==> src/rtl/fifo_ctrl_pkg.sv <==
// Shared types and width helpers for the FIFO write-arbiter / read-sequencer controller.
package fifo_ctrl_pkg;

    typedef enum logic [1:0] {
        StIdle,
        StBurst,
        StFlush
    } rd_state_t;

    function automatic int unsigned lvl_width(input int unsigned depth);
        return $clog2(depth + 1);
    endfunction

    function automatic int unsigned idx_width(input int unsigned n);
        return (n < 2) ? 1 : $clog2(n);
    endfunction

endpackage

==> src/rtl/rr_arbiter.sv <==
// Combinational round-robin search: first requester at or after ptr, wrapping, wins.
module rr_arbiter
    import fifo_ctrl_pkg::*;
#(
    parameter int unsigned N_REQ = 4,
    localparam int unsigned IDX_W = idx_width(N_REQ)
) (
    input  logic [N_REQ-1:0] req,
    input  logic [IDX_W-1:0] ptr,
    output logic [N_REQ-1:0] grant,
    output logic [IDX_W-1:0] grant_idx,
    output logic             grant_valid
);

    int unsigned            cand;
    logic       [IDX_W-1:0] cand_idx;

    always_comb begin
        grant       = '0;
        grant_idx   = '0;
        grant_valid = 1'b0;
        cand        = 0;
        cand_idx    = '0;
        for (int unsigned k = 0; k < N_REQ; k++) begin
            cand     = (int'(ptr) + k) % N_REQ;
            cand_idx = IDX_W'(cand);
            if (!grant_valid && req[cand_idx]) begin
                grant_valid     = 1'b1;
                grant[cand_idx] = 1'b1;
                grant_idx       = cand_idx;
            end
        end
    end

endmodule

==> src/rtl/fifo_wr_arbiter.sv <==
// Round-robin writer arbitration onto a shared SyncFifo, with burst / flush read sequencing.
module fifo_wr_arbiter
    import fifo_ctrl_pkg::*;
#(
    parameter int unsigned N_REQ = 4,
    parameter int unsigned WIDTH = 8,
    parameter int unsigned DEPTH = 8,
    parameter int unsigned BURST = 4,
    localparam int unsigned LVL_W = lvl_width(DEPTH)
) (
    input  logic                   clk_sig,
    input  logic                   rst_sig,
    input  logic [N_REQ-1:0]       req_valid,
    input  logic [N_REQ*WIDTH-1:0] req_data,
    output logic [N_REQ-1:0]       req_ready,
    input  logic                   flush,
    output logic                   fifo_w_en,
    output logic [WIDTH-1:0]       fifo_data_in,
    output logic                   fifo_r_en,
    input  logic [WIDTH-1:0]       fifo_data_out,
    input  logic                   fifo_full,
    input  logic                   fifo_empty,
    output logic                   out_valid,
    output logic [WIDTH-1:0]       out_data,
    output logic                   out_last,
    output logic [LVL_W-1:0]       level
);

    localparam int unsigned IDX_W = idx_width(N_REQ);

    logic [IDX_W-1:0] ptr_q, ptr_d;
    logic [N_REQ-1:0] grant;
    logic [IDX_W-1:0] grant_idx;
    logic             grant_valid;
    logic             eligible;
    logic             wr, rd;

    logic [LVL_W-1:0] level_q, level_d;
    logic [LVL_W-1:0] cnt_q, cnt_d;
    rd_state_t        state_q, state_d;
    logic             flush_pend_q, flush_pend_d;
    logic             out_valid_q, out_last_q;

    // Write side
    assign eligible = (level_q < LVL_W'(DEPTH)) && !fifo_full;

    rr_arbiter #(
        .N_REQ(N_REQ)
    ) u_rr_arbiter (
        .req        (req_valid & {N_REQ{eligible}}),
        .ptr        (ptr_q),
        .grant      (grant),
        .grant_idx  (grant_idx),
        .grant_valid(grant_valid)
    );

    assign req_ready    = grant;
    assign wr           = grant_valid;
    assign fifo_w_en    = wr;
    assign fifo_data_in = req_data[grant_idx*WIDTH +: WIDTH];

    always_comb begin
        ptr_d = ptr_q;
        if (grant_valid) begin
            ptr_d = (int'(grant_idx) == N_REQ - 1) ? '0 : grant_idx + IDX_W'(1);
        end
    end

    // Occupancy
    assign rd = (state_q != StIdle);

    always_comb begin
        level_d = level_q;
        unique case ({wr, rd})
            2'b10:   level_d = level_q + LVL_W'(1);
            2'b01:   level_d = level_q - LVL_W'(1);
            default: level_d = level_q;
        endcase
    end

    // Read sequencer: a full burst always wins over a pending flush
    always_comb begin
        state_d      = state_q;
        cnt_d        = cnt_q;
        flush_pend_d = flush_pend_q;
        unique case (state_q)
            StIdle: begin
                if (level_q >= LVL_W'(BURST)) begin
                    state_d = StBurst;
                    cnt_d   = LVL_W'(BURST);
                end else if (flush_pend_q) begin
                    flush_pend_d = 1'b0;
                    if (level_q != '0) begin
                        state_d = StFlush;
                        cnt_d   = level_q;
                    end
                end
            end
            StBurst, StFlush: begin
                cnt_d = cnt_q - LVL_W'(1);
                if (cnt_q == LVL_W'(1)) begin
                    state_d = StIdle;
                end
            end
            default: state_d = StIdle;
        endcase
        // A pulse arriving while a flush is being armed is kept for the next round
        if (flush) begin
            flush_pend_d = 1'b1;
        end
    end

    always_ff @(posedge clk_sig or posedge rst_sig) begin
        if (rst_sig) begin
            ptr_q        <= '0;
            level_q      <= '0;
            cnt_q        <= '0;
            state_q      <= StIdle;
            flush_pend_q <= 1'b0;
            out_valid_q  <= 1'b0;
            out_last_q   <= 1'b0;
        end else begin
            ptr_q        <= ptr_d;
            level_q      <= level_d;
            cnt_q        <= cnt_d;
            state_q      <= state_d;
            flush_pend_q <= flush_pend_d;
            out_valid_q  <= rd;
            out_last_q   <= rd && (cnt_q == LVL_W'(1));
        end
    end

    assign fifo_r_en = rd;
    assign out_valid = out_valid_q;
    assign out_last  = out_last_q;
    assign out_data  = out_valid_q ? fifo_data_out : '0;
    assign level     = level_q;

`ifndef SYNTHESIS
    a_no_read_empty : assert property (@(posedge clk_sig) disable iff (rst_sig)
        fifo_r_en |-> (!fifo_empty && level_q != '0));
    a_no_write_full : assert property (@(posedge clk_sig) disable iff (rst_sig)
        fifo_w_en |-> !fifo_full);
`endif

endmodule

==> config.mk <==
export PLATFORM = asap7
export DESIGN_NAME = fifo_wr_arbiter
export DESIGN_NICKNAME = d
export VERILOG_FILES = /design/src/rtl/fifo_ctrl_pkg.sv /design/src/rtl/rr_arbiter.sv /design/src/rtl/fifo_wr_arbiter.sv
export SDC_FILE = /design/constraint.sdc
export NUM_CORES = 1
export LEC_CHECK = 0
export BUFFER_PORTS_ARGS = -buffer_cell BUFx2_ASAP7_75t_R
export CAP_MARGIN = 20
export CORE_ASPECT_RATIO = 0.9
export CORE_MARGIN = 2
export CORE_UTILIZATION = 49
export CORNER = TC
export CTS_BUF_LIST = BUFx8_ASAP7_75t_R
export DETAILED_ROUTE_END_ITERATION = 16
export GPL_TIMING_DRIVEN = 1
export PLACE_DENSITY = 0.81
export SLEW_MARGIN = 20
export SYNTH_ARGS = -nofsm -noshare
export SYNTH_HDL_FRONTEND = slang
export SYNTH_HIERARCHICAL = 1
export SYNTH_MINIMUM_KEEP_SIZE = 0
export SYNTH_SLANG_ARGS = --single-unit
==> constraint.sdc <==
# times in ps, capacitances in fF
create_clock -name clk_sig -period 700 [get_ports clk_sig]
set_input_delay 105 -clock clk_sig [delete_from_list [all_inputs] [get_ports clk_sig]]
set_output_delay 105 -clock clk_sig [all_outputs]
set_load 2 [all_outputs]
# Word level (Yosys, flattened, before mapping)
# Cells that the tools add are included.
dict set report word_totals {
  regBits 15
  memories 0
  out_inout_bits 28
  latch_bits 0
  wordCells 105
  mem_bits_rw 0
  mem_bits_ro 0
}
dict set report classes {
  eq_ne 10
  magnitude_cmp 10
  n_reduce_logical 23
  div_mod_pow 0
  add_sub_neg 7
  n_mux 43
  bitwise_logic 4
  n_shift 1
  mul 0
}
# cell n
set ops {}
lappend ops {{$shiftx A32 B6 Y8} 1}
lappend ops {{$mux W4} 7}
lappend ops {{$mux W2} 9}
lappend ops {{$pmux W4 S2} 2}
lappend ops {{$mux W1} 15}
lappend ops {{$lt A2 B3 Y1 const B} 4}
lappend ops {{$or A4 B4 Y4} 3}
lappend ops {{$logic_and A1 B1 Y1} 9}
lappend ops {{$bmux W1 S2} 4}
lappend ops {{$demux W1 S2} 4}
lappend ops {{$ge A2 B1 Y1 const B} 4}
lappend ops {{$mux W8} 1}
lappend ops {{$reduce_bool A2 Y1} 4}
lappend ops {{$sub A4 B1 Y4 const B} 2}
lappend ops {{$eq A2 B2 Y1 const B} 3}
lappend ops {{$ne A3 B3 Y1 const B} 2}
lappend ops {{$reduce_and A3 Y1} 2}
lappend ops {{$add A2 B1 Y2 const B} 2}
lappend ops {{$add A2 B2 Y2 const B} 2}
lappend ops {{$add A4 B1 Y4 const B} 1}
lappend ops {{$and A4 B4 Y4} 1}
lappend ops {{$eq A2 B1 Y1 const B} 2}
lappend ops {{$eq A4 B1 Y1 const B} 1}
lappend ops {{$ge A4 B3 Y1 const B} 1}
lappend ops {{8 further kinds} 12}

# Logic depth before layout (Yosys ltp)
dict set report logic_depth {
  ltp_word 17
  mapped_depth 12
}

# By module
# Netlist, hierarchy kept.
# module n_inst area_each_um2 seq_area_each_um2 cells_per_inst
set by_module_without_submodules {}
lappend by_module_without_submodules {fifo_wr_arbiter 1 19.144 5.686 165}
lappend by_module_without_submodules {rr_arbiter 1 3.703 0.000 33}

# Least setup slack after synthesis
# No wires, ideal clock.
dict set report synth_timing {
  kind {input-to-output}
  from {input fifo_full}
  to {output fifo_data_in[6]}
  n_path_buf 2
  arrival_ps 359.8
  cell_stages 10
  path_slack_ps 235.2
  required_ps 595.0
  cell_sequence {INVx1 > AND3x1 > BUFx12f > INVx1 > OR3x1 > OA211x2 > BUFx2 > OA211x2 > INVx1 > OA21x2}
}
dict set report synth_between {
  elab_chain_cells 16
}
# item line_no
set synth_lines {}
lappend synth_lines {{start, declared} fifo_wr_arbiter.sv:21} ;# input logic fifo_full,
lappend synth_lines {{$logic_not A1 Y1 (*)} fifo_wr_arbiter.sv:45} ;# assign eligible = (level_q < LVL_W'(DEPTH)) && !fifo_full;
lappend synth_lines {{$logic_and A1 B1 Y1 (*)} fifo_wr_arbiter.sv:45}
lappend synth_lines {{$and A4 B4 Y4 (*)} fifo_wr_arbiter.sv:50} ;# .req (req_valid & {N_REQ{eligible}}),
lappend synth_lines {{$bmux W1 S2} rr_arbiter.sv:27} ;# if (!grant_valid && req[cand_idx]) begin
lappend synth_lines {{$mux W1 (not written as such)} rr_arbiter.sv:27}
lappend synth_lines {{$mux W1} rr_arbiter.sv:27}
lappend synth_lines {{$logic_not A1 Y1} rr_arbiter.sv:27}
lappend synth_lines {{$logic_and A1 B1 Y1} rr_arbiter.sv:27}
lappend synth_lines {{$mux W1} rr_arbiter.sv:27}
lappend synth_lines {{$logic_not A1 Y1} rr_arbiter.sv:27}
lappend synth_lines {{$logic_and A1 B1 Y1} rr_arbiter.sv:27}
lappend synth_lines {{$mux W1} rr_arbiter.sv:27}
lappend synth_lines {{$logic_not A1 Y1} rr_arbiter.sv:27}
lappend synth_lines {{$logic_and A1 B1 Y1} rr_arbiter.sv:27}
lappend synth_lines {{$mux W2 (*)} rr_arbiter.sv:27}
lappend synth_lines {{via grant_idx[0]} fifo_wr_arbiter.sv:33} ;# logic [IDX_W-1:0] grant_idx;
lappend synth_lines {{$shiftx A32 B6 Y8 (*)} fifo_wr_arbiter.sv:60} ;# assign fifo_data_in = req_data[grant_idx*WIDTH +: WIDTH];
lappend synth_lines {{end, declared} fifo_wr_arbiter.sv:18} ;# output logic [WIDTH-1:0] fifo_data_in,
# The timed path passes the listed nets; every way through them passes the cells marked *. The select of a mux whose other input is x is not followed.

# Worst setup path after layout
dict set report layout_timing {
  from {register level_q[3] (netlist: level[3])}
  to {output fifo_data_in[2]}
}
dict set report layout_between {
  elab_chain_cells 16
}
# item line_no
set layout_lines {}
lappend layout_lines {{start, declared} fifo_wr_arbiter.sv:38} ;# logic [LVL_W-1:0] level_q, level_d;
lappend layout_lines {{start signal, assigned} fifo_wr_arbiter.sv:124} ;# level_q <= level_d;
lappend layout_lines {{$lt A4 B4 Y1 (*)} fifo_wr_arbiter.sv:45}
lappend layout_lines {{$logic_and A1 B1 Y1 (*)} fifo_wr_arbiter.sv:45}
lappend layout_lines {{$and A4 B4 Y4 (*)} fifo_wr_arbiter.sv:50}
lappend layout_lines {{$bmux W1 S2} rr_arbiter.sv:27}
lappend layout_lines {{$mux W1 (not written as such)} rr_arbiter.sv:27}
lappend layout_lines {{$mux W1} rr_arbiter.sv:27}
lappend layout_lines {{$logic_not A1 Y1} rr_arbiter.sv:27}
lappend layout_lines {{$logic_and A1 B1 Y1} rr_arbiter.sv:27}
lappend layout_lines {{$mux W1} rr_arbiter.sv:27}
lappend layout_lines {{$logic_not A1 Y1} rr_arbiter.sv:27}
lappend layout_lines {{$logic_and A1 B1 Y1} rr_arbiter.sv:27}
lappend layout_lines {{$mux W1} rr_arbiter.sv:27}
lappend layout_lines {{$logic_not A1 Y1} rr_arbiter.sv:27}
lappend layout_lines {{$logic_and A1 B1 Y1} rr_arbiter.sv:27}
lappend layout_lines {{$mux W2 (*)} rr_arbiter.sv:27}
lappend layout_lines {{via grant_idx[1]} fifo_wr_arbiter.sv:33}
lappend layout_lines {{$shiftx A32 B6 Y8 (*)} fifo_wr_arbiter.sv:60}
# Marked as above.

==> metrics.yaml <==
worst_hold_path:
  min_path_cells: 2
  hp-class: "flip-flop to flip-flop"
  whs_endpoint: "flush_pend_q"
  min_from: "flush_pend_q"
worst_setup_path:
  required_ps: 595
  reg2reg_from: "level[3]"
  crit_type: "flip-flop to output port"
  start_kind: "flip-flop"
  rrSetupSlack_ps: 311
  crit_path_max_fanout: 14
  r2r_cells: 8
  critPathCaptureType: "output port"
  r2r_end: "level[2]"
  cp_data_arrival_time_ps: 447
flow_run:
  drv_cap: 0
floorplanning:
  ios: 77
  rows: 23
  design.core.area_um2: 44.3
  dieArea_um2: 117
  die-width_um: 11.2
  initial_core_util: 0.516
  die_y_um: 10.5
detailed_routing:
  via_per_inst: 6.06
  m2Wirelength_um: 226
  drc: 0
  ant_nets: 0
  wl_per_cell_um: 1.71
  wl_um: 556
  drtPass1Iterations: 2
  first_iter_violations: 61
  routed-wl-m4_um: 78
  m3WireLength_um: 222
  via_count: 1977
clock_network:
  post_cts_resized: 0
  post-cts-setup-buffer-count: 0
  cts-htree-levels: 1
  cts_sinks: 15
  cts_tree: "built"
  clk_latency_ps: 44
  clkTransAtPathRegs_ps: 13
  postCtsHoldBufs: 0
  cts-root-buf: "BUFx8"
  cts_made_buffers: 3
  clk_path_buf_depth: 2
status:
  status: "finished, final reports clean"
layout:
  multiInputGateArea_um2: 13.7
  final_nets: 331
  regArea_um2: 5.69
  n_antenna_cell: 0
  drive_above_1_share: 0.511
  area_growth_pct: 28.8
  fillers: 259
sta:
  skew_ps: 1.46
  tightest_slew_ps: 127
  fin_crit_ps: 552
  period_share: 0.789
  relSlewSlack: 0.605
  drv_slew: 0
  clock.fmax_mhz: 1810
  fin_setup_tns_ps: 0
  final-setup-viol-count: 0
  rsz0062_at_grt: "false"
  finalHoldViolCount: 0
synth:
  yosysSeqAreaShare: 0.249
  synth_cell_types: 38
  avgSynthCellArea_um2: 0.115
  ys_seq_elements: 15
  yosys.area.top_type_share: 0.249
  synth_top_area_cell: "DFFASRHQNx1"
  synthCells: 198
  yosys-top-cells-area: "DFFASRHQNx1, AO21x1, AND2x2"
  async_flop_share: 1.00
  yosysWarnings: 33
  synth-main-ff-cell: "DFFASRHQNx1"
  syn_area_um2: 22.8
global_routing:
  grt_max_degree: 19
  grt_pass1_vias: 1806
  grt_pass1_wl_um: 869
  overflow: 0
  grt.total_usage: 0.0558
placed_design:
  port_buffers: 75
  dp_hpwl_um: 460
  gp_congestion: 0.528
power:
  finalPower_uw: 262
  ir_drop_mv: 2.46
  powerDensity_nw_per_um2: 8920
  total_leakage_power_nw: 23.1
cell usage in the layout, fill, tap and decap left out:
master	count
BUFx3	1
XNOR2x1	1
XOR2x2	1
AND2x4	1
BUFx8	3
XNOR2x2	5
OR3x1	2
AO21x1	24
OA21x2	15
NAND3x1	1
OR3x2	1
NAND2x1	15
OA211x2	13
OAI22x1	1
INVx8	2
AO221x2	1
AO22x1	1
NOR2x1	4
AOI21x1	4
DFFASRHQNx1	15
TIEHIx1	15
AND2x2	20
AND2x6	1
AND5x1	1
AO32x1	2
INVx2	1
BUFx2	75
NAND2x2	1
NOR3x1	1
OAI21x1	1
FAx1	1
INVx1	37
AND3x1	8
OR4x1	1
OR2x4	1
AOI22x1	2
OA22x2	1
flip-flops by register name, summed over array words and instances, names as in the netlist:
| name | count |
|---|---|
| out_valid | 1 |
| out_last | 1 |
| cnt_q | 4 |
| flush_pend_q | 1 |
| state_q | 2 |
| ptr_q | 2 |
| level | 4 |
cells by family after synthesis:
group,synth area share
xor gates and xnor gates,0.0498
adders and majority gates,0.00893
DFF,0.249
buffers and inverters,0.150
other,0.00191
AOI/OAI and AO/OA,0.299
and+or+nand+nor,0.241
metal layers:
layer	part of all wire	track usage	up-vias
M1	-	-	793
M2	0.41	0.134	996
M3	0.40	0.0951	153
M4	0.14	0.0262	35
M5	0.050	0.0186	0
M6	0	0	0
M7	0	0	-
metrics by stage:
step	utilization	worst slack (ps)	cell area [um2]	cells	hold WS, ps
2_1_floorplan	-	235	23.5	212	74.8
3_3_place_gp	0.652	158	28.9	322	77.1
3_5_place_dp	0.652	157	28.9	322	78.2
4_1_cts	0.665	149	29.4	326	78.1
5_1_grt	0.665	134	29.4	326	81.4
6_report	0.665	148	29.4	326	78.1
worst max path at each step:
| stage | start | to | slack (ps) |
|---|---|---|---|
| CTS | level[3] | fifo_data_in[7] | 149 |
| floorplan | fifo_full | fifo_data_in[6] | 235 |
| global placement | fifo_full | fifo_data_in[7] | 158 |
| global route | level[3] | fifo_data_in[1] | 134 |
| finish | level[3] | fifo_data_in[2] | 148 |
| detailed placement | fifo_full | fifo_data_in[7] | 157 |
area by class of cell:
class | instances | share of cell area
clock buffer | 3 | 0.0178
tap | 46 | 0.0456
inverter | 39 | 0.0654
timing repair buffer | 76 | 0.189
clock inverter | 1 | 0.00149
sequential | 15 | 0.193
tie | 15 | 0.0223
multi-input combinational | 131 | 0.465
worst max-delay path, cell delays in order (launching register included):
cell	delay, ps
DFFASRHQNx1	87
AND3x1	57
AO21x1	33
AO21x1	23
AOI22x1	54
BUFx3	47
NAND2x1	12
OA211x2	35
INVx1	9
OA21x2	21
BUFx2	21
Yosys cell counts, types with 2 or more instances:
library cell / instances
BUFx6f: 3
NAND2x1: 15
OA211x2: 13
BUFx2: 5
OR3x1: 2
INVx1: 36
BUFx12f: 2
AO32x1: 2
INVx8: 2
AOI22x1: 2
AOI21x1: 4
BUFx3: 2
AND2x2: 20
XNOR2x2: 5
AND3x1: 8
OA21x2: 15
DFFASRHQNx1: 15
AO21x1: 24
NOR2x1: 4
power breakdown:
group	total (mW)	switching, mW	internal, mW
sequential	0.0606	0.0171	0.0435
combinational	0.178	0.0868	0.0916
clock	0.0234	0.00862	0.0148
Note: power is estimated with default switching activity, not from simulation.
